This design was run with modified .lib files in place of the original ASAP7 PDK's. Gate delays, capacitances and power were changed (see the excerpt below), so these are not the results of the original ASAP7. The PDK's .lef, .gds and wire RC files are unchanged.

**config.mk**
```make
export PLATFORM = asap7
export DESIGN_NAME = vga_cell_scanner_flat
export DESIGN_NICKNAME = d
export VERILOG_FILES = /design/src/rtl/vga_pkg.sv /design/src/rtl/vga_cell_scanner_if.sv /design/src/rtl/vga_timing_counter.sv /design/src/rtl/vga_cell_scanner.sv /design/src/flat_wrapper.sv
export SDC_FILE = /design/constraint.sdc
export NUM_CORES = 1
export LEC_CHECK = 0
export BC_NLDM_LIB_FILES = /design/modified/asap7sc7p5t_AO_RVT_FF_nldm_211120.lib /design/modified/asap7sc7p5t_INVBUF_RVT_FF_nldm_220122.lib /design/modified/asap7sc7p5t_OA_RVT_FF_nldm_211120.lib /design/modified/asap7sc7p5t_SIMPLE_RVT_FF_nldm_211120.lib /design/modified/asap7sc7p5t_SEQ_RVT_FF_nldm_220123.lib
export BUFFER_PORTS_ARGS = -buffer_cell BUFx3_ASAP7_75t_R
export CORE_MARGIN = 0.75
export CORE_UTILIZATION = 30
export CORNER = BC
export CTS_BUF_LIST = BUFx8_ASAP7_75t_R BUFx16f_ASAP7_75t_R
export CTS_CLUSTER_SIZE = 8
export DETAILED_ROUTE_END_ITERATION = 12
export PLACE_DENSITY = 0.44
export SETUP_SLACK_MARGIN = 40.0
export SLEW_MARGIN = 20
export SYNTH_ARGS = -nofsm -noshare
export SYNTH_HDL_FRONTEND = slang
export SYNTH_HIERARCHICAL = 1
export SYNTH_MINIMUM_KEEP_SIZE = 0
export SYNTH_SLANG_ARGS = --single-unit
export TNS_END_PERCENT = 10
```
**constraint.sdc**
```tcl
# times in ps, capacitances in fF
create_clock -name i_clk -period 240 [get_ports i_clk]
set_input_delay 24 -clock i_clk [delete_from_list [all_inputs] [get_ports i_clk]]
set_output_delay 24 -clock i_clk [all_outputs]
set_load 1 [all_outputs]
```
**src/rtl/vga_pkg.sv**
```systemverilog
// Shared VGA 640x480@60 timing constants, cell-grid defaults and bus widths.
// Also used by background_generator (COLOR_W).
package vga_pkg;

    localparam int H_ACTIVE = 640;
    localparam int H_FP     = 16;
    localparam int H_SYNC   = 96;
    localparam int H_BP     = 48;
    localparam int H_TOTAL  = H_ACTIVE + H_FP + H_SYNC + H_BP;

    localparam int V_ACTIVE = 480;
    localparam int V_FP     = 10;
    localparam int V_SYNC   = 2;
    localparam int V_BP     = 33;
    localparam int V_TOTAL  = V_ACTIVE + V_FP + V_SYNC + V_BP;

    localparam int HW = 10;
    localparam int VW = 10;

    localparam int H_CELLS_DEF = 120;
    localparam int V_CELLS_DEF = 68;
    localparam int CELL_W_DEF  = 5;
    localparam int CELL_H_DEF  = 7;
    localparam int H_OFF_DEF   = 20;
    localparam int V_OFF_DEF   = 2;

    localparam int ADDR_W  = 13;
    localparam int COLOR_W = 6;

endpackage

```
**src/rtl/vga_cell_scanner_if.sv**
```systemverilog
// Scan output bundle: cell address (1 cycle after counters) and colour-aligned
// sync/blank/grid flags (2 cycles after counters). No backpressure.
interface vga_cell_scanner_if;
    import vga_pkg::*;

    logic [ADDR_W-1:0] o_address;
    logic              o_hsync;
    logic              o_vsync;
    logic              o_active;
    logic              o_grid;
    logic              o_frame_start;

    modport master (
        output o_address,
        output o_hsync,
        output o_vsync,
        output o_active,
        output o_grid,
        output o_frame_start
    );

    modport slave (
        input o_address,
        input o_hsync,
        input o_vsync,
        input o_active,
        input o_grid,
        input o_frame_start
    );

endinterface

```
**src/rtl/vga_timing_counter.sv**
```systemverilog
// Free-running h/v scan counters with combinational sync/active/frame decode.
// Latency 0 on the decode; no backpressure.
module vga_timing_counter
    import vga_pkg::*;
(
    input  logic          i_clk,
    input  logic          i_rst_n,
    output logic [HW-1:0] h,
    output logic [VW-1:0] v,
    output logic          hsync_raw,
    output logic          vsync_raw,
    output logic          active_raw,
    output logic          frame_start_raw
);

    always_ff @(posedge i_clk) begin
        if (!i_rst_n) begin
            h <= '0;
            v <= '0;
        end else if (h == HW'(H_TOTAL - 1)) begin
            h <= '0;
            v <= (v == VW'(V_TOTAL - 1)) ? '0 : v + 1'b1;
        end else begin
            h <= h + 1'b1;
        end
    end

    assign hsync_raw = !((h >= HW'(H_ACTIVE + H_FP)) &&
                         (h <  HW'(H_ACTIVE + H_FP + H_SYNC)));
    assign vsync_raw = !((v >= VW'(V_ACTIVE + V_FP)) &&
                         (v <  VW'(V_ACTIVE + V_FP + V_SYNC)));
    assign active_raw      = (h < HW'(H_ACTIVE)) && (v < VW'(V_ACTIVE));
    assign frame_start_raw = (h == '0) && (v == '0);

endmodule

```
**src/rtl/vga_cell_scanner.sv**
```systemverilog
// VGA scan timing plus incremental cell address; address 1 cycle, flags 2 cycles after counters.
// No backpressure: free-running scan.
module vga_cell_scanner
    import vga_pkg::*;
#(
    parameter int H_CELLS = H_CELLS_DEF,
    parameter int V_CELLS = V_CELLS_DEF,
    parameter int CELL_W  = CELL_W_DEF,
    parameter int CELL_H  = CELL_H_DEF,
    parameter int H_OFF   = H_OFF_DEF,
    parameter int V_OFF   = V_OFF_DEF
) (
    input  logic                i_clk,
    input  logic                i_rst_n,
    vga_cell_scanner_if.master  scan
);

    localparam int H_END = H_OFF + H_CELLS * CELL_W;
    localparam int V_END = V_OFF + V_CELLS * CELL_H;
    localparam int PXW   = $clog2(CELL_W + 1);
    localparam int COLW  = $clog2(H_CELLS + 1);
    localparam int LNW   = $clog2(CELL_H + 1);
    localparam int ROWW  = $clog2(V_CELLS + 1);

    logic [HW-1:0] h;
    logic [VW-1:0] v;
    logic          hsync_raw;
    logic          vsync_raw;
    logic          active_raw;
    logic          frame_start_raw;

    vga_timing_counter u_timing (
        .i_clk           (i_clk),
        .i_rst_n         (i_rst_n),
        .h               (h),
        .v               (v),
        .hsync_raw       (hsync_raw),
        .vsync_raw       (vsync_raw),
        .active_raw      (active_raw),
        .frame_start_raw (frame_start_raw)
    );

    logic [PXW-1:0]    px;
    logic [COLW-1:0]   col;
    logic [LNW-1:0]    ln;
    logic [ROWW-1:0]   row;
    logic [ADDR_W-1:0] row_base;

    logic h_in;
    logic v_in;
    logic in_win;
    logic line_end;

    assign h_in     = (h >= HW'(H_OFF)) && (h < HW'(H_END));
    assign v_in     = (v >= VW'(V_OFF)) && (v < VW'(V_END));
    assign in_win   = h_in && v_in;
    assign line_end = (h == HW'(H_TOTAL - 1));

    // Cell state is re-armed one pixel/line before the grid, so no stale value can leak in.
    always_ff @(posedge i_clk) begin
        if (!i_rst_n) begin
            px       <= '0;
            col      <= '0;
            ln       <= '0;
            row      <= '0;
            row_base <= '0;
        end else begin
            if (h == HW'(H_OFF - 1)) begin
                px  <= '0;
                col <= '0;
            end else if (in_win) begin
                if (px == PXW'(CELL_W - 1)) begin
                    px  <= '0;
                    col <= (col == COLW'(H_CELLS - 1)) ? '0 : col + 1'b1;
                end else begin
                    px <= px + 1'b1;
                end
            end

            if (line_end) begin
                if (v == VW'(V_OFF - 1)) begin
                    ln       <= '0;
                    row      <= '0;
                    row_base <= '0;
                end else if (v_in) begin
                    if (ln == LNW'(CELL_H - 1)) begin
                        ln <= '0;
                        if (row == ROWW'(V_CELLS - 1)) begin
                            row      <= '0;
                            row_base <= '0;
                        end else begin
                            row      <= row + 1'b1;
                            row_base <= row_base + ADDR_W'(H_CELLS);
                        end
                    end else begin
                        ln <= ln + 1'b1;
                    end
                end
            end
        end
    end

    logic s1_hsync;
    logic s1_vsync;
    logic s1_active;
    logic s1_grid;
    logic s1_frame_start;

    // Stage 1 lines up with the address; stage 2 lines up with background_generator's colour.
    always_ff @(posedge i_clk) begin
        if (!i_rst_n) begin
            scan.o_address     <= '0;
            s1_hsync           <= 1'b1;
            s1_vsync           <= 1'b1;
            s1_active          <= 1'b0;
            s1_grid            <= 1'b0;
            s1_frame_start     <= 1'b0;
            scan.o_hsync       <= 1'b1;
            scan.o_vsync       <= 1'b1;
            scan.o_active      <= 1'b0;
            scan.o_grid        <= 1'b0;
            scan.o_frame_start <= 1'b0;
        end else begin
            scan.o_address     <= in_win ? row_base + ADDR_W'(col) : '0;
            s1_hsync           <= hsync_raw;
            s1_vsync           <= vsync_raw;
            s1_active          <= active_raw;
            s1_grid            <= in_win;
            s1_frame_start     <= frame_start_raw;
            scan.o_hsync       <= s1_hsync;
            scan.o_vsync       <= s1_vsync;
            scan.o_active      <= s1_active;
            scan.o_grid        <= s1_grid;
            scan.o_frame_start <= s1_frame_start;
        end
    end

endmodule
```
**src/flat_wrapper.sv**
```systemverilog
// flat-port wrapper written by rule: the top's interface ports become plain ports
module vga_cell_scanner_flat import vga_pkg::*;
#(
    parameter int H_CELLS = H_CELLS_DEF,
    parameter int V_CELLS = V_CELLS_DEF,
    parameter int CELL_W  = CELL_W_DEF,
    parameter int CELL_H  = CELL_H_DEF,
    parameter int H_OFF   = H_OFF_DEF,
    parameter int V_OFF   = V_OFF_DEF
)
  (i_clk, i_rst_n, scan_o_address, scan_o_hsync, scan_o_vsync, scan_o_active, scan_o_grid, scan_o_frame_start);
  vga_cell_scanner_if scan_i ();
  input  logic i_clk;
  input  logic i_rst_n;
  output wire logic [$bits(scan_i.o_address)-1:0] scan_o_address;
  output wire logic [$bits(scan_i.o_hsync)-1:0] scan_o_hsync;
  output wire logic [$bits(scan_i.o_vsync)-1:0] scan_o_vsync;
  output wire logic [$bits(scan_i.o_active)-1:0] scan_o_active;
  output wire logic [$bits(scan_i.o_grid)-1:0] scan_o_grid;
  output wire logic [$bits(scan_i.o_frame_start)-1:0] scan_o_frame_start;
  assign scan_o_address = scan_i.o_address;
  assign scan_o_hsync = scan_i.o_hsync;
  assign scan_o_vsync = scan_i.o_vsync;
  assign scan_o_active = scan_i.o_active;
  assign scan_o_grid = scan_i.o_grid;
  assign scan_o_frame_start = scan_i.o_frame_start;
  vga_cell_scanner #(.H_CELLS(H_CELLS), .V_CELLS(V_CELLS), .CELL_W(CELL_W), .CELL_H(CELL_H), .H_OFF(H_OFF), .V_OFF(V_OFF)) u_core (.i_clk(i_clk), .i_rst_n(i_rst_n), .scan(scan_i));
endmodule
```
**asap7_excerpts/config.mk**
```make
# Excerpt of asap7/config.mk
# The design's config.mk overrides what is set with ?=.
export DONT_USE_CELLS          = *x1p*_ASAP7* *xp*_ASAP7*
export DONT_USE_CELLS          += SDF* ICG*
export IO_PLACER_H             ?= M4
export IO_PLACER_V             ?= M5
export MIN_ROUTING_LAYER       ?= M2
export MIN_CLK_ROUTING_LAYER   ?= M4
export MAX_ROUTING_LAYER       ?= M7
```
**asap7_excerpts/tech.lef**
```lef
# Excerpt of asap7/lef/asap7_tech_1x_201209.lef
LAYER M2
  TYPE ROUTING ;
  DIRECTION HORIZONTAL ;
  WIDTH 0.018 ;
  PITCH 0.045 0.036 ;
END M2
LAYER M3
  TYPE ROUTING ;
  DIRECTION VERTICAL ;
  PITCH 0.036 ;
  WIDTH 0.018 ;
END M3
LAYER M4
  TYPE ROUTING ;
  DIRECTION HORIZONTAL ;
  PITCH 0.048 ;
  WIDTH 0.024 ;
END M4
LAYER M5
  TYPE ROUTING ;
  DIRECTION VERTICAL ;
  PITCH 0.048 ;
  WIDTH 0.024 ;
END M5
LAYER M6
  TYPE ROUTING ;
  DIRECTION HORIZONTAL ;
  PITCH 0.064 ;
  WIDTH 0.032 ;
END M6
LAYER M7
  TYPE ROUTING ;
  DIRECTION VERTICAL ;
  PITCH 0.064 ;
  WIDTH 0.032 ;
  TYPE ROUTING ;
  DIRECTION VERTICAL ;
END M7
# Excerpt of asap7/lef/asap7sc7p5t_28_R_1x_220121a.lef
SITE asap7sc7p5t
  CLASS CORE ;
  SIZE 0.054 BY 0.270 ;
END asap7sc7p5t
```
**asap7_excerpts/setRC.tcl**
```tcl
# Excerpt of asap7/setRC.tcl
# kohm/um and fF/um, for estimates until the routed wires are extracted.
set_layer_rc -layer M2 -resistance 4.62311E-02 -capacitance 1.84542E-01
set_layer_rc -layer M3 -resistance 3.63251E-02 -capacitance 1.53955E-01
set_layer_rc -layer M4 -resistance 2.03083E-02 -capacitance 1.89434E-01
set_layer_rc -layer M5 -resistance 1.93005E-02 -capacitance 1.71593E-01
set_layer_rc -layer M6 -resistance 1.18619E-02 -capacitance 1.76146E-01
set_layer_rc -layer M7 -resistance 1.25311E-02 -capacitance 1.47030E-01
set_wire_rc -signal -resistance 3.23151E-02 -capacitance 1.73323E-01
set_wire_rc -clock -resistance 5.13971E-02 -capacitance 1.44549E-01
```
**asap7_excerpts/modified/cells.lib**
```liberty
/* modified .lib (not the original values) */
/* Excerpt of the modified library that the flow read. It holds, for a selection of cell families,
   the type with the most total area after synthesis (run 1). It also covers part of the worst setup
   path after layout (run 1). Some of that path's arcs have their delay table, with only the index
   points near the path's slews and loads. The other tables are samples, cut to their first index
   points. Units and nominal conditions, the same in each file, are given once. Everything else is
   left out. */
/* /design/modified/asap7sc7p5t_AO_RVT_FF_nldm_211120.lib (modified) */
library (asap7sc7p5t_AO_RVT_FF_nldm_211120) {
  delay_model : table_lookup;
  capacitive_load_unit (1,ff);
  leakage_power_unit : "1pW";
  time_unit : "1ps";
  voltage_unit : "1V";
  input_threshold_pct_fall : 50;
  input_threshold_pct_rise : 50;
  nom_voltage : 0.77;
  output_threshold_pct_fall : 50;
  output_threshold_pct_rise : 50;
  slew_lower_threshold_pct_fall : 10;
  slew_lower_threshold_pct_rise : 10;
  slew_upper_threshold_pct_fall : 90;
  slew_upper_threshold_pct_rise : 90;
  lu_table_template (delay_template_7x7_x1) {
    variable_1 : input_net_transition;
    variable_2 : total_output_net_capacitance;
  }
  cell (AO21x1_ASAP7_75t_R) {
    area : 0.08748;
    leakage_power () {
      value : 71.3531;
    }
    pin (Y) {
      direction : output;
      function : "(A1 * A2) + (B)";
      timing () {
        related_pin : "A1";
        timing_sense : positive_unate;
        timing_type : combinational;
        cell_rise (delay_template_7x7_x1) {
          index_1 ("5, 10");
          index_2 ("0.72, 1.44");
          values ( \
            "11.5672, 13.7011", \
            "12.3908, 14.5282" \
          );
        }
      }
    }
    pin (A1) {
      direction : input;
      capacitance : 0.651008;
      rise_capacitance : 0.651008;
      fall_capacitance : 0.642177;
    }
    pin (A2) {
      direction : input;
      capacitance : 0.665882;
      rise_capacitance : 0.665882;
      fall_capacitance : 0.665701;
    }
    pin (B) {
      direction : input;
      capacitance : 0.666186;
      rise_capacitance : 0.658159;
      fall_capacitance : 0.666186;
    }
  }
}
/* /design/modified/asap7sc7p5t_INVBUF_RVT_FF_nldm_220122.lib (modified) */
library (asap7sc7p5t_INVBUF_RVT_FF_nldm_211120) {
  lu_table_template (delay_template_7x7_x1) {
    variable_1 : input_net_transition;
    variable_2 : total_output_net_capacitance;
  }
  power_lut_template (power_template_7x7_x1) {
    variable_1 : input_transition_time;
    variable_2 : total_output_net_capacitance;
  }
  cell (BUFx2_ASAP7_75t_R) {
    area : 0.0729;
    leakage_power () {
      value : 73.062;
    }
    pin (Y) {
      direction : output;
      function : "A";
    }
    pin (A) {
      direction : input;
      capacitance : 0.750155;
      rise_capacitance : 0.750155;
      fall_capacitance : 0.749718;
    }
  }
  cell (BUFx3_ASAP7_75t_R) {
    area : 0.08748;
    pin (Y) {
      direction : output;
      function : "A";
      timing () {
        related_pin : "A";
        timing_sense : positive_unate;
        timing_type : combinational;
        cell_fall (delay_template_7x7_x1) {
          index_1 ("10, 20, 40");
          index_2 ("5.76, 11.52");
          values ( \
            "11.0473, 13.9751", \
            "12.9296, 15.8651", \
            "15.8774, 18.8708" \
          );
        }
      }
    }
    pin (A) {
      direction : input;
      capacitance : 0.901567;
      rise_capacitance : 0.901376;
      fall_capacitance : 0.901567;
    }
  }
  cell (INVx1_ASAP7_75t_R) {
    area : 0.04374;
    leakage_power () {
      value : 37.8348;
    }
    pin (Y) {
      direction : output;
      function : "!A";
      timing () {
        related_pin : "A";
        timing_sense : negative_unate;
        timing_type : combinational;
        cell_fall (delay_template_7x7_x1) {
          index_1 ("20, 40, 80");
          index_2 ("1.44, 2.88, 5.76");
          values ( \
            "8.73777, 12.3487, 18.2743", \
            "11.1944, 16.0771, 23.4349", \
            "14.2115, 20.6581, 30.6391" \
          );
        }
      }
      internal_power () {
        related_pin : "A";
        rise_power (power_template_7x7_x1) {
          index_1 ("5, 10");
          index_2 ("0.72, 1.44");
          values ( \
            "0.13738, 0.141489", \
            "0.132274, 0.134746" \
          );
        }
      }
    }
    pin (A) {
      direction : input;
      capacitance : 0.772599;
      rise_capacitance : 0.772556;
      fall_capacitance : 0.772599;
    }
  }
}
/* /design/modified/asap7sc7p5t_OA_RVT_FF_nldm_211120.lib (modified) */
library (asap7sc7p5t_OA_RVT_FF_nldm_211120) {
  lu_table_template (delay_template_7x7_x1) {
    variable_1 : input_net_transition;
    variable_2 : total_output_net_capacitance;
  }
  cell (OA31x2_ASAP7_75t_R) {
    area : 0.2187;
    pin (Y) {
      direction : output;
      function : "(A1 * B1) + (A2 * B1) + (A3 * B1)";
      timing () {
        related_pin : "A2";
        timing_sense : positive_unate;
        timing_type : combinational;
        cell_fall (delay_template_7x7_x1) {
          index_1 ("10, 20");
          index_2 ("1.44, 2.88, 5.76");
          values ( \
            "16.5958, 18.9158, 22.7638", \
            "18.5555, 20.8863, 24.7255" \
          );
        }
      }
    }
    pin (A1) {
      direction : input;
      capacitance : 1.26992;
      rise_capacitance : 1.24635;
      fall_capacitance : 1.26992;
    }
    pin (A2) {
      direction : input;
      capacitance : 1.27552;
      rise_capacitance : 1.25483;
      fall_capacitance : 1.27552;
    }
    pin (A3) {
      direction : input;
      capacitance : 1.5063;
      rise_capacitance : 1.5063;
      fall_capacitance : 1.50423;
    }
    pin (B1) {
      direction : input;
      capacitance : 0.723013;
      rise_capacitance : 0.723013;
      fall_capacitance : 0.713232;
    }
  }
  cell (OAI21x1_ASAP7_75t_R) {
    area : 0.11664;
    leakage_power () {
      value : 80.5856;
    }
    pin (Y) {
      direction : output;
      function : "(!A1 * !A2) + (!B)";
    }
    pin (A1) {
      direction : input;
      capacitance : 1.61097;
      rise_capacitance : 1.61097;
      fall_capacitance : 1.5924;
    }
    pin (A2) {
      direction : input;
      capacitance : 1.4026;
      rise_capacitance : 1.40089;
      fall_capacitance : 1.4026;
    }
    pin (B) {
      direction : input;
      capacitance : 1.79256;
      rise_capacitance : 1.79175;
      fall_capacitance : 1.79256;
    }
  }
}
/* /design/modified/asap7sc7p5t_SIMPLE_RVT_FF_nldm_211120.lib (modified) */
library (asap7sc7p5t_SIMPLE_RVT_FF_nldm_250407) {
  lu_table_template (delay_template_7x7) {
    variable_1 : input_net_transition;
    variable_2 : total_output_net_capacitance;
  }
  power_lut_template (power_template_7x7) {
    variable_1 : input_transition_time;
    variable_2 : total_output_net_capacitance;
  }
  cell (AND2x2_ASAP7_75t_R) {
    area : 0.08748;
    pin (Y) {
      direction : output;
      function : "(A * B)";
      timing () {
        related_pin : "B";
        timing_sense : positive_unate;
        timing_type : combinational;
        cell_rise (delay_template_7x7) {
          index_1 ("5, 10");
          index_2 ("1.44, 2.88, 5.76");
          values ( \
            "10.3323, 12.1154, 15.1813", \
            "11.3653, 13.1406, 16.216" \
          );
        }
      }
    }
    pin (A) {
      direction : input;
      capacitance : 0.757806;
      rise_capacitance : 0.757806;
      fall_capacitance : 0.742676;
    }
    pin (B) {
      direction : input;
      capacitance : 0.773195;
      rise_capacitance : 0.772026;
      fall_capacitance : 0.773195;
    }
  }
  cell (AND3x1_ASAP7_75t_R) {
    area : 0.08748;
    cell_leakage_power : 49.6514;
    leakage_power () {
      value : 49.6514;
    }
    pin (Y) {
      direction : output;
      function : "(A * B * C)";
      internal_power () {
        related_pin : "C";
        rise_power (power_template_7x7) {
          index_1 ("5, 10, 20");
          index_2 ("0.72, 1.44, 2.88");
          values ( \
            "0.369367, 0.379398, 0.391503", \
            "0.358476, 0.368399, 0.380541", \
            "0.348371, 0.354862, 0.365678" \
          );
        }
      }
    }
    pin (A) {
      direction : input;
      capacitance : 0.875451;
      rise_capacitance : 0.874245;
      fall_capacitance : 0.875451;
    }
    pin (B) {
      direction : input;
      capacitance : 0.820679;
      rise_capacitance : 0.820679;
      fall_capacitance : 0.80571;
    }
    pin (C) {
      direction : input;
      capacitance : 0.864859;
      rise_capacitance : 0.864859;
      fall_capacitance : 0.848861;
    }
  }
  cell (MAJx2_ASAP7_75t_R) {
    area : 0.13122;
    cell_leakage_power : 108.554;
    leakage_power () {
      value : 108.554;
    }
    pin (Y) {
      direction : output;
      function : "(A * B) + (A * C) + (B * C)";
      timing () {
        related_pin : "A";
        timing_sense : positive_unate;
        timing_type : combinational;
        cell_rise (delay_template_7x7) {
          index_1 ("5, 10");
          index_2 ("1.44, 2.88, 5.76");
          values ( \
            "15.0712, 17.4029, 21.3918", \
            "16.3811, 18.7092, 22.6884" \
          );
        }
      }
    }
    pin (A) {
      direction : input;
      capacitance : 0.798708;
      rise_capacitance : 0.798708;
      fall_capacitance : 0.798337;
    }
    pin (B) {
      direction : input;
      capacitance : 1.51335;
      rise_capacitance : 1.49998;
      fall_capacitance : 1.51335;
    }
    pin (C) {
      direction : input;
      capacitance : 1.30324;
      rise_capacitance : 1.30016;
      fall_capacitance : 1.30324;
    }
  }
  cell (NAND2x1_ASAP7_75t_R) {
    area : 0.08748;
    cell_leakage_power : 89.818;
    leakage_power () {
      value : 89.818;
    }
    pin (Y) {
      direction : output;
      function : "(!A) + (!B)";
      timing () {
        related_pin : "A";
        timing_sense : negative_unate;
        timing_type : combinational;
        cell_rise (delay_template_7x7) {
          index_1 ("5, 10");
          index_2 ("0.72, 1.44");
          values ( \
            "5.27336, 6.6349", \
            "6.38791, 7.75758" \
          );
        }
      }
    }
    pin (A) {
      direction : input;
      capacitance : 1.28399;
      rise_capacitance : 1.28399;
      fall_capacitance : 1.24392;
    }
    pin (B) {
      direction : input;
      capacitance : 1.28585;
      rise_capacitance : 1.28394;
      fall_capacitance : 1.28585;
    }
  }
  cell (NOR2x1_ASAP7_75t_R) {
    area : 0.08748;
    cell_leakage_power : 44.9554;
    leakage_power () {
      value : 44.9554;
    }
    pin (Y) {
      direction : output;
      function : "(!A * !B)";
      timing () {
        related_pin : "A";
        timing_sense : negative_unate;
        timing_type : combinational;
        cell_rise (delay_template_7x7) {
          index_1 ("5, 10");
          index_2 ("0.72, 1.44, 2.88");
          values ( \
            "5.01103, 6.40619, 9.13493", \
            "5.91112, 7.35081, 10.0932" \
          );
        }
      }
    }
    pin (A) {
      direction : input;
      capacitance : 1.20928;
      rise_capacitance : 1.16855;
      fall_capacitance : 1.20928;
    }
    pin (B) {
      direction : input;
      capacitance : 1.22565;
      rise_capacitance : 1.22565;
      fall_capacitance : 1.22348;
    }
  }
  cell (OR3x1_ASAP7_75t_R) {
    area : 0.08748;
    cell_leakage_power : 67.7102;
    leakage_power () {
      value : 67.7102;
    }
    pin (Y) {
      direction : output;
      function : "(A) + (B) + (C)";
    }
    pin (A) {
      direction : input;
      capacitance : 0.575252;
      rise_capacitance : 0.575252;
      fall_capacitance : 0.574171;
    }
    pin (B) {
      direction : input;
      capacitance : 0.539605;
      rise_capacitance : 0.529285;
      fall_capacitance : 0.539605;
    }
    pin (C) {
      direction : input;
      capacitance : 0.568716;
      rise_capacitance : 0.557183;
      fall_capacitance : 0.568716;
    }
  }
  cell (OR4x1_ASAP7_75t_R) {
    area : 0.10206;
    pin (Y) {
      direction : output;
      function : "(A) + (B) + (C) + (D)";
      timing () {
        related_pin : "C";
        timing_sense : positive_unate;
        timing_type : combinational;
        cell_fall (delay_template_7x7) {
          index_1 ("10, 20");
          index_2 ("1.44, 2.88");
          values ( \
            "28.198, 32.8135", \
            "29.9262, 34.542" \
          );
        }
      }
    }
    pin (A) {
      direction : input;
      capacitance : 0.578098;
      rise_capacitance : 0.578098;
      fall_capacitance : 0.576734;
    }
    pin (B) {
      direction : input;
      capacitance : 0.540008;
      rise_capacitance : 0.529887;
      fall_capacitance : 0.540008;
    }
    pin (C) {
      direction : input;
      capacitance : 0.538854;
      rise_capacitance : 0.527706;
      fall_capacitance : 0.538854;
    }
    pin (D) {
      direction : input;
      capacitance : 0.55479;
      rise_capacitance : 0.54267;
      fall_capacitance : 0.55479;
    }
  }
  cell (XNOR2x2_ASAP7_75t_R) {
    area : 0.16038;
    cell_leakage_power : 114.23;
    leakage_power () {
      value : 114.23;
    }
    pin (Y) {
      direction : output;
      function : "(A * B) + (!A * !B)";
      timing () {
        related_pin : "B";
        timing_sense : non_unate;
        timing_type : combinational;
        cell_rise (delay_template_7x7) {
          index_1 ("5, 10");
          index_2 ("1.44, 2.88");
          values ( \
            "20.686, 23.0046", \
            "22.183, 24.4944" \
          );
        }
      }
    }
    pin (A) {
      direction : input;
      capacitance : 1.22293;
      rise_capacitance : 1.21569;
      fall_capacitance : 1.22293;
    }
    pin (B) {
      direction : input;
      capacitance : 1.1462;
      rise_capacitance : 1.1462;
      fall_capacitance : 1.03759;
    }
  }
}
/* /design/modified/asap7sc7p5t_SEQ_RVT_FF_nldm_220123.lib (modified) */
library (asap7sc7p5t_SEQ_RVT_FF_nldm_220123) {
  lu_table_template (delay_template_7x7) {
    variable_1 : input_net_transition;
    variable_2 : total_output_net_capacitance;
  }
  power_lut_template (passive_power_template_7x1) {
    variable_1 : input_transition_time;
  }
  cell (DFFHQNx1_ASAP7_75t_R) {
    area : 0.2916;
    leakage_power () {
      value : 97.9537;
    }
    pin (QN) {
      direction : output;
      function : "IQN";
      timing () {
        related_pin : "CLK";
        timing_sense : non_unate;
        timing_type : rising_edge;
        cell_rise (delay_template_7x7) {
          index_1 ("5, 10");
          index_2 ("5.76, 11.52");
          values ( \
            "32.0227, 41.9168", \
            "32.9898, 42.892" \
          );
        }
      }
    }
    pin (CLK) {
      direction : input;
      capacitance : 0.600311;
      rise_capacitance : 0.595066;
      fall_capacitance : 0.600311;
      internal_power () {
        when : "(!D * !QN)";
        fall_power (passive_power_template_7x1) {
          index_1 ("5, 10, 20");
          values ( \
            "0.423364, 0.419947, 0.416905" \
          );
        }
      }
    }
    pin (D) {
      direction : input;
      capacitance : 0.714552;
      rise_capacitance : 0.714552;
      fall_capacitance : 0.712144;
    }
    ff (IQN,IQNN) {
      clocked_on : "CLK";
      next_state : "!D";
    }
  }
}
```
(results with the modified .lib)
## Yosys cells after proc, flatten, opt, wreduce, memory -nomap -nowiden

Index checks and enable logic that the tools add are counted.

- Bits in registers: 76
- Input bits: 2
- Output and inout port bits: 18
- Word-level logic and storage cells: 78

- Mux-type cells: 14
- Magnitude comparators: 10
- Bitwise gates (word level): 1
- Reduce and logical (&&, ||, !) cells: 19
- Add/sub/neg operators: 8
- Equal/unequal tests: 8

Operator list:

| operator | number |
|---|---|
| 13-bit 2-to-1 mux | 4 |
| 7-bit 2-to-1 mux | 5 |
| 10-bit less-than comparator (second input constant) | 3 |
| 10-bit by 9-bit less-than comparator with 1-bit output (second input constant) | 3 |
| 10-bit by 1-bit adder with 10-bit output (second input constant) | 2 |
| 10-bit equality test (second input constant) | 2 |
| 10-bit logical NOT | 2 |
| 7-bit by 1-bit adder with 7-bit output (second input constant) | 2 |
| 7-bit equality test (second input constant) | 2 |
| 13-bit by 7-bit adder with 13-bit output | 1 |
| 13-bit by 7-bit adder with 13-bit output (second input constant) | 1 |
| 3-bit 2-to-1 mux | 4 |
| 10-bit by 1-bit equality test with 1-bit output (second input constant) | 1 |
| 10-bit by 5-bit equality test with 1-bit output (second input constant) | 1 |
| 10-bit >= comparator (second input constant) | 1 |
| 10-bit by 2-bit >= comparator with 1-bit output (second input constant) | 1 |
| 10-bit by 5-bit >= comparator with 1-bit output (second input constant) | 1 |
| 10-bit by 9-bit >= comparator with 1-bit output (second input constant) | 1 |
| 10-bit 2-to-1 mux | 1 |
| 1-bit logical AND | 7 |
| 3-bit by 1-bit adder with 3-bit output (second input constant) | 2 |
| 3-bit equality test (second input constant) | 2 |
| 2-bit AND reduction | 3 |
| 2-bit nonzero test | 2 |
| other kinds (4) | 6 |

## Logic depth before layout (Yosys ltp)

Gate-level depths: netlist (run 1).

- Depth after elaboration: 5
- Mapped depth: 10
- Depth with buffers taken out: 7

## Modules after synthesis

Netlist (run 1), hierarchy kept.

By module, submodules not included:

| module | times used | area each (um^2) | cells an instance | seq. area each (um^2) |
|---|---|---|---|---|
| vga_cell_scanner | 1 | 39.497 | 318 | 15.455 |
| vga_timing_counter | 1 | 16.111 | 137 | 5.832 |

## Least setup slack after synthesis (run 1)

OpenSTA, ideal clock, no wires.

- Path kind: register -> register
- Start: register u_core.u_timing.v[3]
- End: register u_core.col[0]
- Buffers on the path: 1
- Slack: 49.4 ps
- Cell stages (with the launch flop): 9
- Arrival time: 181.4 ps
- Period minus slack after synthesis: 190.6 ps
- Setup time: 9.2 ps
- Data required time: 230.8 ps
- Path through: DFFHQNx1 -> INVx1 -> OR4x1 -> OA31x2 -> OA211x2 -> BUFx6f -> AND2x2 -> XNOR2x2 -> AND2x2

- Cells in the longest elaborated chain, start to end: 4
- Elaborated cells on any way between the ends: 5
- Those cells by class: order compare: 2; reduce/logical: 3

Ends and longest elaborated chain:

| item | line | RTL |
|---|---|---|
| start, declared | vga_timing_counter.sv:9 | `output logic [VW-1:0] v,` |
| start signal, assigned | vga_timing_counter.sv:22 | `v <= (v == VW'(V_TOTAL - 1)) ? '0 : v + 1'b1;` |
| 10-bit by 2-bit >= comparator with 1-bit output / 10-bit by 9-bit less-than comparator with 1-bit output (equally long branches) | vga_cell_scanner.sv:55 | `assign v_in = (v >= VW'(V_OFF)) && (v < VW'(V_END));` |
| 1-bit logical AND * | vga_cell_scanner.sv:55 |  |
| 1-bit logical AND * | vga_cell_scanner.sv:56 | `assign in_win = h_in && v_in;` |
| 2-bit AND reduction (no line) * | -- |  |
| end signal, assigned | vga_cell_scanner.sv:74 | `col <= (col == COLW'(H_CELLS - 1)) ? '0 : col + 1'b1;` |
| end, declared | vga_cell_scanner.sv:44 | `logic [COLW-1:0] col;` |

Every way passes the cells marked *; elsewhere a longest branch is shown, timed or not.
A chain may end at the register's enable or synchronous reset.

## Worst setup path after layout (run 1)

- Start: register u_core.u_timing.v[2]
- End: register u_core.col[2]

Same word-level chain as after synthesis.

## Cells and area after synthesis (run 1), for the excerpt's cell types

Cells by type:

| cell type | number | area (um^2) |
|---|---|---|
| DFFHQNx1 | 73 | 21.287 |
| AND3x1 | 49 | 4.287 |
| INVx1 | 79 | 3.455 |
| OAI21x1 | 24 | 2.799 |
| AO21x1 | 22 | 1.925 |
| OR3x1 | 21 | 1.837 |
| NOR2x1 | 20 | 1.750 |
| AND2x2 | 18 | 1.575 |
| NAND2x1 | 15 | 1.312 |
| XNOR2x2 | 7 | 1.123 |
| BUFx2 | 11 | 0.802 |
| OR4x1 | 7 | 0.714 |
| BUFx3 | 5 | 0.437 |
| MAJx2 | 3 | 0.394 |
| OA31x2 | 1 | 0.219 |
| types not in the excerpt (18) | 100 | 11.693 |
| total | 455 | 55.608 |

## Cell delays on the worst setup path of the routed design (run 1)

Extracted parasitics: loads include the wires, and delays are computed at the effective capacitance, not at the whole load.

- Path kind: register -> register
- Clock arrival at the launching flip-flop: 26.2 ps

Arc by arc:

| cell type | pins | edge in and out | input wire delay (ps) | input slew (ps) | fanout | load capacitance (fF) | cell delay (ps) | output arrival (ps) |
|---|---|---|---|---|---|---|---|---|
| DFFHQNx1 | CLK -> QN | rise -> rise | 0.0 | 8.5 | 6 | 6.31 | 33.4 | 59.6 |
| INVx1 | A -> Y | rise -> fall | 0.5 | 28.7 | 4 | 3.35 | 15.0 | 75.1 |
| OR4x1 | C -> Y | fall -> fall | 0.2 | 19.8 | 2 | 2.10 | 31.9 | 107.2 |
| OA31x2 | A2 -> Y | fall -> fall | 0.2 | 17.2 | 3 | 2.73 | 20.0 | 127.4 |
| OA211x2 | B -> Y | fall -> fall | 0.2 | 12.1 | 5 | 5.40 | 31.4 | 159.0 |
| BUFx3 | A -> Y | fall -> fall | 1.2 | 20.7 | 11 | 10.54 | 14.9 | 175.1 |
| AND4x1 | C -> Y | fall -> fall | 0.7 | 14.0 | 1 | 1.09 | 10.9 | 186.7 |
| XNOR2x2 | B -> Y | fall -> rise | 0.1 | 5.9 | 1 | 0.79 | 19.9 | 206.7 |
| AND2x2 | B -> Y | rise -> rise | 0.0 | 7.1 | 1 | 0.76 | 9.9 | 216.6 |

- Arrival time: 216.7 ps
- Data required time: 259.8 ps
- Slack: 43.2 ps

(results with the modified .lib)
==> results of run 1 <==
[final cells by class]
type	instances	share of cell area (%)
Multi-Input combinational cell	286	48.0
Sequential cell	73	34.4
Inverter	79	5.61
Tap cell	100	4.72
Timing Repair Buffer	27	3.82
Clock buffer	9	2.55
Clock inverter	7	0.920
[repair_timing]
| action | CTS | global route |
|---|---|---|
| setup buffers | 1 | 0 |
| gates resized for setup | 1 | 1 |
| pin swaps | 1 | 0 |
| setup endpoints to repair | 4 | 10 |
[metal layers]
metal / GRT usage (%) / vias up / share of wire, %
M7: 0 / - / 0
M1: - / 1579 / -
M2: 11.6 / 1997 / 43
M6: 0 / 0 / 0
M5: 1.85 / 0 / 2.1
M3: 10.9 / 102 / 49
M4: 1.83 / 14 / 4.9
[worst paths after layout]
check | startpoint | endpoint | slack (ps) | depth (start not counted)
worst max-delay path | u_core/u_timing/v[2]$_SDFFE_PN0P_ | u_core/col[2]$_SDFFE_PP0P_ | 43 | 8
worst min register to register | u_core/s1_hsync$_SDFF_PN1_ | u_core/scan.o_hsync$_SDFF_PN1_ | 19 | 1
worst min-delay path | i_rst_n | u_core/scan.o_vsync$_SDFF_PN1_ | 14 | 2
worst max register to register | u_core/u_timing/v[2]$_SDFFE_PN0P_ | u_core/col[2]$_SDFFE_PP0P_ | 43 | 8
[through the flow]
step	cells	util, %	total power, mW
final	581	33.7	0.674
after global routing	581	33.7	0.698
after CTS	581	33.6	0.684
after detailed placement	564	32.3	0.312
after global placement	564	32.3	0.312
after floorplan	455	-	0.307
[flip-flops by register name (all words and copies together), names as in the netlist, 3 cells and up]
register	cells
u_core/row_base	10
u_core/u_timing/v	10
u_core/row	7
u_core/ln	3
u_core/u_timing/h	10
u_core/col	7
u_core/px	3
u_core/scan.o_address	13
[power by group]
part / leakage (nW) / internal (mW) / switching (mW)
combinational: 23.6 / 0.0107 / 0.0201
sequential: 7.70 / 0.270 / 0.00366
clock: 1.62 / 0.153 / 0.216
[cells by family (layout without fill, tap and decap cells)]
group,count (synthesis),count (layout),synth area share (%)
DFF,73,73,38.3
adders and majority gates,3,3,0.708
xor gates and xnor gates,13,13,3.78
and+or+nand+nor,175,175,29.4
AOI/OAI and AO/OA,95,95,19.1
buffers and inverters,96,122,8.70
[cell usage in the layout, fill, tap and decap left out]
master | netlist | final
INVx1 | 79 | 79
DFFHQNx1 | 73 | 73
AND3x1 | 49 | 49
BUFx3 | 5 | 27
OAI21x1 | 24 | 24
AO21x1 | 22 | 22
OR3x1 | 21 | 21
OA21x2 | 21 | 21
NOR2x1 | 20 | 20
AND2x2 | 18 | 18
OR2x2 | 15 | 15
NAND2x1 | 15 | 15
OA211x2 | 12 | 12
AND4x1 | 10 | 10
BUFx8 | 0 | 9
AOI21x1 | 9 | 9
AND5x1 | 8 | 7
OR4x1 | 7 | 7
XNOR2x2 | 7 | 7
XOR2x2 | 5 | 5
OR5x1 | 5 | 5
NOR3x1 | 4 | 4
INVx3 | 0 | 3
MAJx2 | 3 | 3
AO31x2 | 2 | 2
AO22x1 | 2 | 2
INVx4 | 0 | 1
INVx6 | 0 | 1
INVx5 | 0 | 1
OA31x2 | 1 | 1
AND5x2 | 0 | 1
NAND3x1 | 1 | 1
AOI221x1 | 1 | 1
AND2x4 | 1 | 1
XNOR2x1 | 1 | 1
AND3x2 | 1 | 1
INVx2 | 0 | 1
AOI22x1 | 1 | 1
==> impl_metrics.env, run 1 <==
export IMPL_detail_route_antenna_nets=0
export IMPL_ys_ff_latch=73
export IMPL_critPathSlowestCell="DFFHQNx1"
export IMPL_diodes=0
export IMPL_wl_m3_um=470
export IMPL_synth_avg_cell_area_sq_um=0.122
export IMPL_fin_nets=478
export IMPL_ctsHoldBuffers=0
export IMPL_wl_m2_um=414
export IMPL_syn_nets=457
export IMPL_first_pass_iters=3
export IMPL_grt_pass1_vias=3534
export IMPL_coreArea_sq_um=184
export IMPL_critPathCaptureType="flop"
export IMPL_area_growth_synth_to_final_pct=11.2
export IMPL_peakVddDrop_mv=3.10
export IMPL_vias=3692
export IMPL_wl_um=953
export IMPL_drv_cap=0
export IMPL_path_cells="INVx1 > OR4x1 > OA31x2 > OA211x2 > BUFx3 > AND4x1 > XNOR2x2 > AND2x2"
export IMPL_final_max_slew_violation_count=0
export IMPL_crit_fanout=11
export IMPL_dpl_worst_slack_ps=34.7
export IMPL_hold_viol=0
export IMPL_finClkSkew_ps=2.16
export IMPL_die_area_sq_um=228
export IMPL_seq_area_frac_synth_pct=38.3
export IMPL_finalHoldWorstSlack_ps=14.0
export IMPL_design_area_sq_um=61.8
export IMPL_grt_pass1_wl_um=1580
export IMPL_cp_buffers_inverters=2
export IMPL_wl_m4_um=47
export IMPL_status="complete, no violations"
export IMPL_min_path_type="input port to flop"
export IMPL_start_kind="flop"
export IMPL_ys_types=33
export IMPL_synth_top_area_cell="DFFHQNx1"
export IMPL_grt_max_degree=24
export IMPL_fmax_mhz=5080
export IMPL_netlist_instances=455
export IMPL_drtIter0Drc=70
export IMPL_htreeDepth=3
export IMPL_regArea_sq_um=21.3
export IMPL_synth_most_common_cell="INVx1"
export IMPL_die_x_um=15.1
export IMPL_synth_common_cells="INVx1, DFFHQNx1, AND3x1, OAI21x1, AO21x1"
export IMPL_die_y_um=15.1
export IMPL_required_ps=260
export IMPL_synth_top_area_share_pct=38.3
export IMPL_fin_crit_sh_pct=82.0
export IMPL_p_leak_nw=32.9
export IMPL_max_slew_margin_pct=76.4
export IMPL_placed_area_sq_um=59.4
export IMPL_cts_tree="built"
export IMPL_clk_latency_ps=26
export IMPL_grt_overflow_total=0
export IMPL_clk_pin_slew_ps=9
export IMPL_tightest_slew_ps=75.6
export IMPL_finalSetupTns_ps=0
export IMPL_cts_root_buf="BUFx8"
export IMPL_drc=0
export IMPL_grt_use_total_pct=5.40
export IMPL_detail_route_wl_per_cell_um=1.64
export IMPL_gp_congestion=0.527
export IMPL_io_pins=20
export IMPL_final_layout_size_suffix_gt1_share_pct=27.0
export IMPL_numCtsBuffers=9
export IMPL_initial_core_util_pct=30.3
export IMPL_finalSetupViolCount=0
export IMPL_fin_crit_ps=197
export IMPL_ys_flop_type="DFFHQNx1"
export IMPL_setup_slack_ps=43.2
export IMPL_ys_async_sr_fraction_pct=0
export IMPL_n_fill_cell=883
export IMPL_critPathKind="flop to flop"
export IMPL_worstPathArrival_ps=217
export IMPL_hpwl_um=697
export IMPL_netlist_area_sq_um=55.6
export IMPL_ys_top_cells_by_area="DFFHQNx1, AND3x1, INVx1, OAI21x1, OA21x2"
export IMPL_io_buffers=19
export IMPL_rsz0062_at_grt="yes"
export IMPL_slowest_delay_ps=33
export IMPL_cts_sinks=73
export IMPL_cts_buffer_depth=2
export IMPL_multi_input_area_sq_um=29.7
export IMPL_rows=50
export IMPL_via_per_inst=6.35
export IMPL_cpLargestDelayFamily="simple AND/OR/NAND/NOR gates"
export IMPL_yosys_warnings=34
export IMPL_power_per_cell_area_nw_per_um2=10900
(Power assumes the default switching activity.)
==> run 2, diff against run 1 <==
==> constraint.sdc (replaced) <==
# times in ps, capacitances in fF
create_clock -name i_clk -period 200 [get_ports i_clk]
set_input_delay 20 -clock i_clk [delete_from_list [all_inputs] [get_ports i_clk]]
set_output_delay 20 -clock i_clk [all_outputs]
set_load 1 [all_outputs]
(results with the modified .lib)
==> run 2 against run 1 <==
  * Cell count grew 6.4%
  * Routed wire length up 4.6%
  * Sequential cell count stayed put
  * Critical endpoint is now u_core/u_timing/v[9]$_SDFFE_PN0P_
  * Combinational power up 41%
  * Global-route usage grew 0.12 points
  * Clock power up 15%
  * Non-clock buffer count is 38 higher
==> impl_metrics.env, run 2 (synthesized netlist as in run 1, its figures left out) <==
export IMPL_status="complete, no violations"
export IMPL_wl_m3_um=494
export IMPL_io_pins=20
export IMPL_die_x_um=15.1
export IMPL_cts_sinks=73
export IMPL_grt_use_total_pct=5.51
export IMPL_p_sw_mw=0.261
export IMPL_p_sw_share_pct=32.9
export IMPL_required_ps=219
export IMPL_p_seq_share_pct=41.2
export IMPL_wl_m2_um=437
export IMPL_clk_latency_ps=26
export IMPL_hpwl_um=725
export IMPL_detail_route_wl_per_cell_um=1.61
export IMPL_fin_total_pwr_mw=0.794
export IMPL_p_leak_nw=37.8
export IMPL_clk_pin_slew_ps=9
export IMPL_final_layout_size_suffix_gt1_share_pct=36.5
export IMPL_finalSetupTns_ps=0
export IMPL_final_common_cell="INVx1"
export IMPL_multi_input_area_sq_um=30.2
export IMPL_critPathCaptureType="flop"
export IMPL_slowest_delay_ps=52
export IMPL_area_growth_synth_to_final_pct=19.1
export IMPL_vias=3843
export IMPL_gp_congestion=0.532
export IMPL_r2r_start="u_core/u_timing/h[4]$_SDFF_PP0_"
export IMPL_p_int_mw=0.532
export IMPL_grt_pass1_wl_um=1630
export IMPL_setup_slack_ps=24.4
export IMPL_initial_core_util_pct=30.3
export IMPL_drc=0
export IMPL_cts_root_buf="BUFx8"
export IMPL_start_kind="flop"
export IMPL_fmax_mhz=5700
export IMPL_regArea_sq_um=21.4
export IMPL_fin_crit_sh_pct=87.8
export IMPL_cts_tree="built"
export IMPL_drv_cap=0
export IMPL_grt_pass1_vias=3629
export IMPL_htreeDepth=3
export IMPL_path_cells="OR5x1 > OR5x2 > OR5x1 > OAI21x1"
export IMPL_largest_register_ffs=13
export IMPL_crit_fanout=8
export IMPL_via_per_inst=6.22
export IMPL_hold_start="i_rst_n"
export IMPL_pwr_share_clk_pct=53.3
export IMPL_wl_um=997
export IMPL_grt_max_degree=27
export IMPL_first_pass_iters=3
export IMPL_peakVddDrop_mv=3.17
export IMPL_top_register="u_core/scan.o_address"
export IMPL_layout_common_cells="INVx1, DFFHQNx1, BUFx3"
export IMPL_cpLargestDelayFamily="simple AND/OR/NAND/NOR gates"
export IMPL_final_max_slew_violation_count=0
export IMPL_cp_buffers_inverters=0
export IMPL_finalHoldWorstSlack_ps=7.75
export IMPL_rsz0062_at_grt="yes"
export IMPL_p_comb_share_pct=5.4
export IMPL_placed_cells=580
export IMPL_tightest_slew_ps=50.5
export IMPL_die_y_um=15.1
export IMPL_n_fill_cell=881
export IMPL_hold_path_cell_count=2
export IMPL_dpl_worst_slack_ps=13.2
export IMPL_r2r_slack_ps=24
export IMPL_grt_overflow_total=0
export IMPL_numCtsBuffers=9
export IMPL_min_path_type="input port to flop"
export IMPL_hold_viol=0
export IMPL_fin_crit_ps=176
export IMPL_finClkSkew_ps=1.83
export IMPL_power_per_cell_area_nw_per_um2=12000
export IMPL_finalSetupViolCount=0
export IMPL_ctsHoldBuffers=0
export IMPL_crit_top_cell="OR5x1"
export IMPL_fin_nets=516
export IMPL_worstPathArrival_ps=194
export IMPL_reg2reg_to="u_core/u_timing/v[9]$_SDFFE_PN0P_"
export IMPL_hold_path_end="u_core/scan.o_vsync$_SDFF_PN1_"
export IMPL_cts_buffer_depth=2
export IMPL_detail_route_antenna_nets=0
export IMPL_critPathKind="flop to flop"
export IMPL_wl_m4_um=46
export IMPL_critPathSlowestCell="OR5x2"
export IMPL_worstSetupStartpoint="u_core/u_timing/h[4]$_SDFF_PP0_"
export IMPL_routed_top_layer="M5"
export IMPL_finalNonFillerCells=618
export IMPL_diodes=0
export IMPL_max_slew_margin_pct=84.2
export IMPL_die_area_sq_um=228
export IMPL_rows=50
export IMPL_r2r_cells=4
export IMPL_io_buffers=19
export IMPL_drtIter0Drc=73
export IMPL_coreArea_sq_um=184
run 2: changes by cell type in the layout (fill, tap and decap cells not counted), sizes merged:
cell	change
BUF	+39
INV	-2
run 2: per-layer routing:
layer,global-route usage (%),vias up
M7,0,-
M6,0,0
M5,1.83,0
M4,1.60,18
M3,11.2,95
M2,12.2,2076
M1,-,1654
run 2: what timing repair did:
item                                    in CTS  in global routing
gates resized for setup                      5                 13
endpoints found under the setup margin      51                 51
gates cloned                                 1                  1
pin swaps                                    4                  9
setup buffers                                7                 14
run 2: through the flow:
stage          area (sq um)  utilization, %
6_report               66.2            36.0
5_1_grt                66.2            36.0
4_1_cts                64.4            35.1
3_5_place_dp           61.5            33.5
3_3_place_gp           61.5            33.5
2_1_floorplan          56.3               -
run 2: power by group through the flow:
stage                     clock network [mW]  logic [mW]  registers (mW)
after floorplan                            0      0.0334           0.336
after global placement                     0      0.0425           0.335
after detailed placement                   0      0.0425           0.335
after CTS                              0.433      0.0426           0.328
after global routing                   0.448      0.0453           0.327
final                                  0.423      0.0433           0.327
run 2: worst max path at each step:
stage                                             end  depth (start not counted)
global placement           u_core/col[3]$_SDFFE_PP0P_                          7
finish              u_core/u_timing/v[9]$_SDFFE_PN0P_                          4
detailed placement         u_core/col[3]$_SDFFE_PP0P_                          7
floorplan                  u_core/col[3]$_SDFFE_PP0P_                          8
CTS                        u_core/col[3]$_SDFFE_PP0P_                          8
global route        u_core/u_timing/v[9]$_SDFFE_PN0P_                          4
run 2: area by class of cell:
type                       count  area share [%]
clock inverter                 5           0.440
inverter                      79            5.59
sequential                    73            32.3
tap                          100            4.40
clock buffer                  10            2.64
multi-input combinational    286            45.7
timing repair buffer          65            8.94
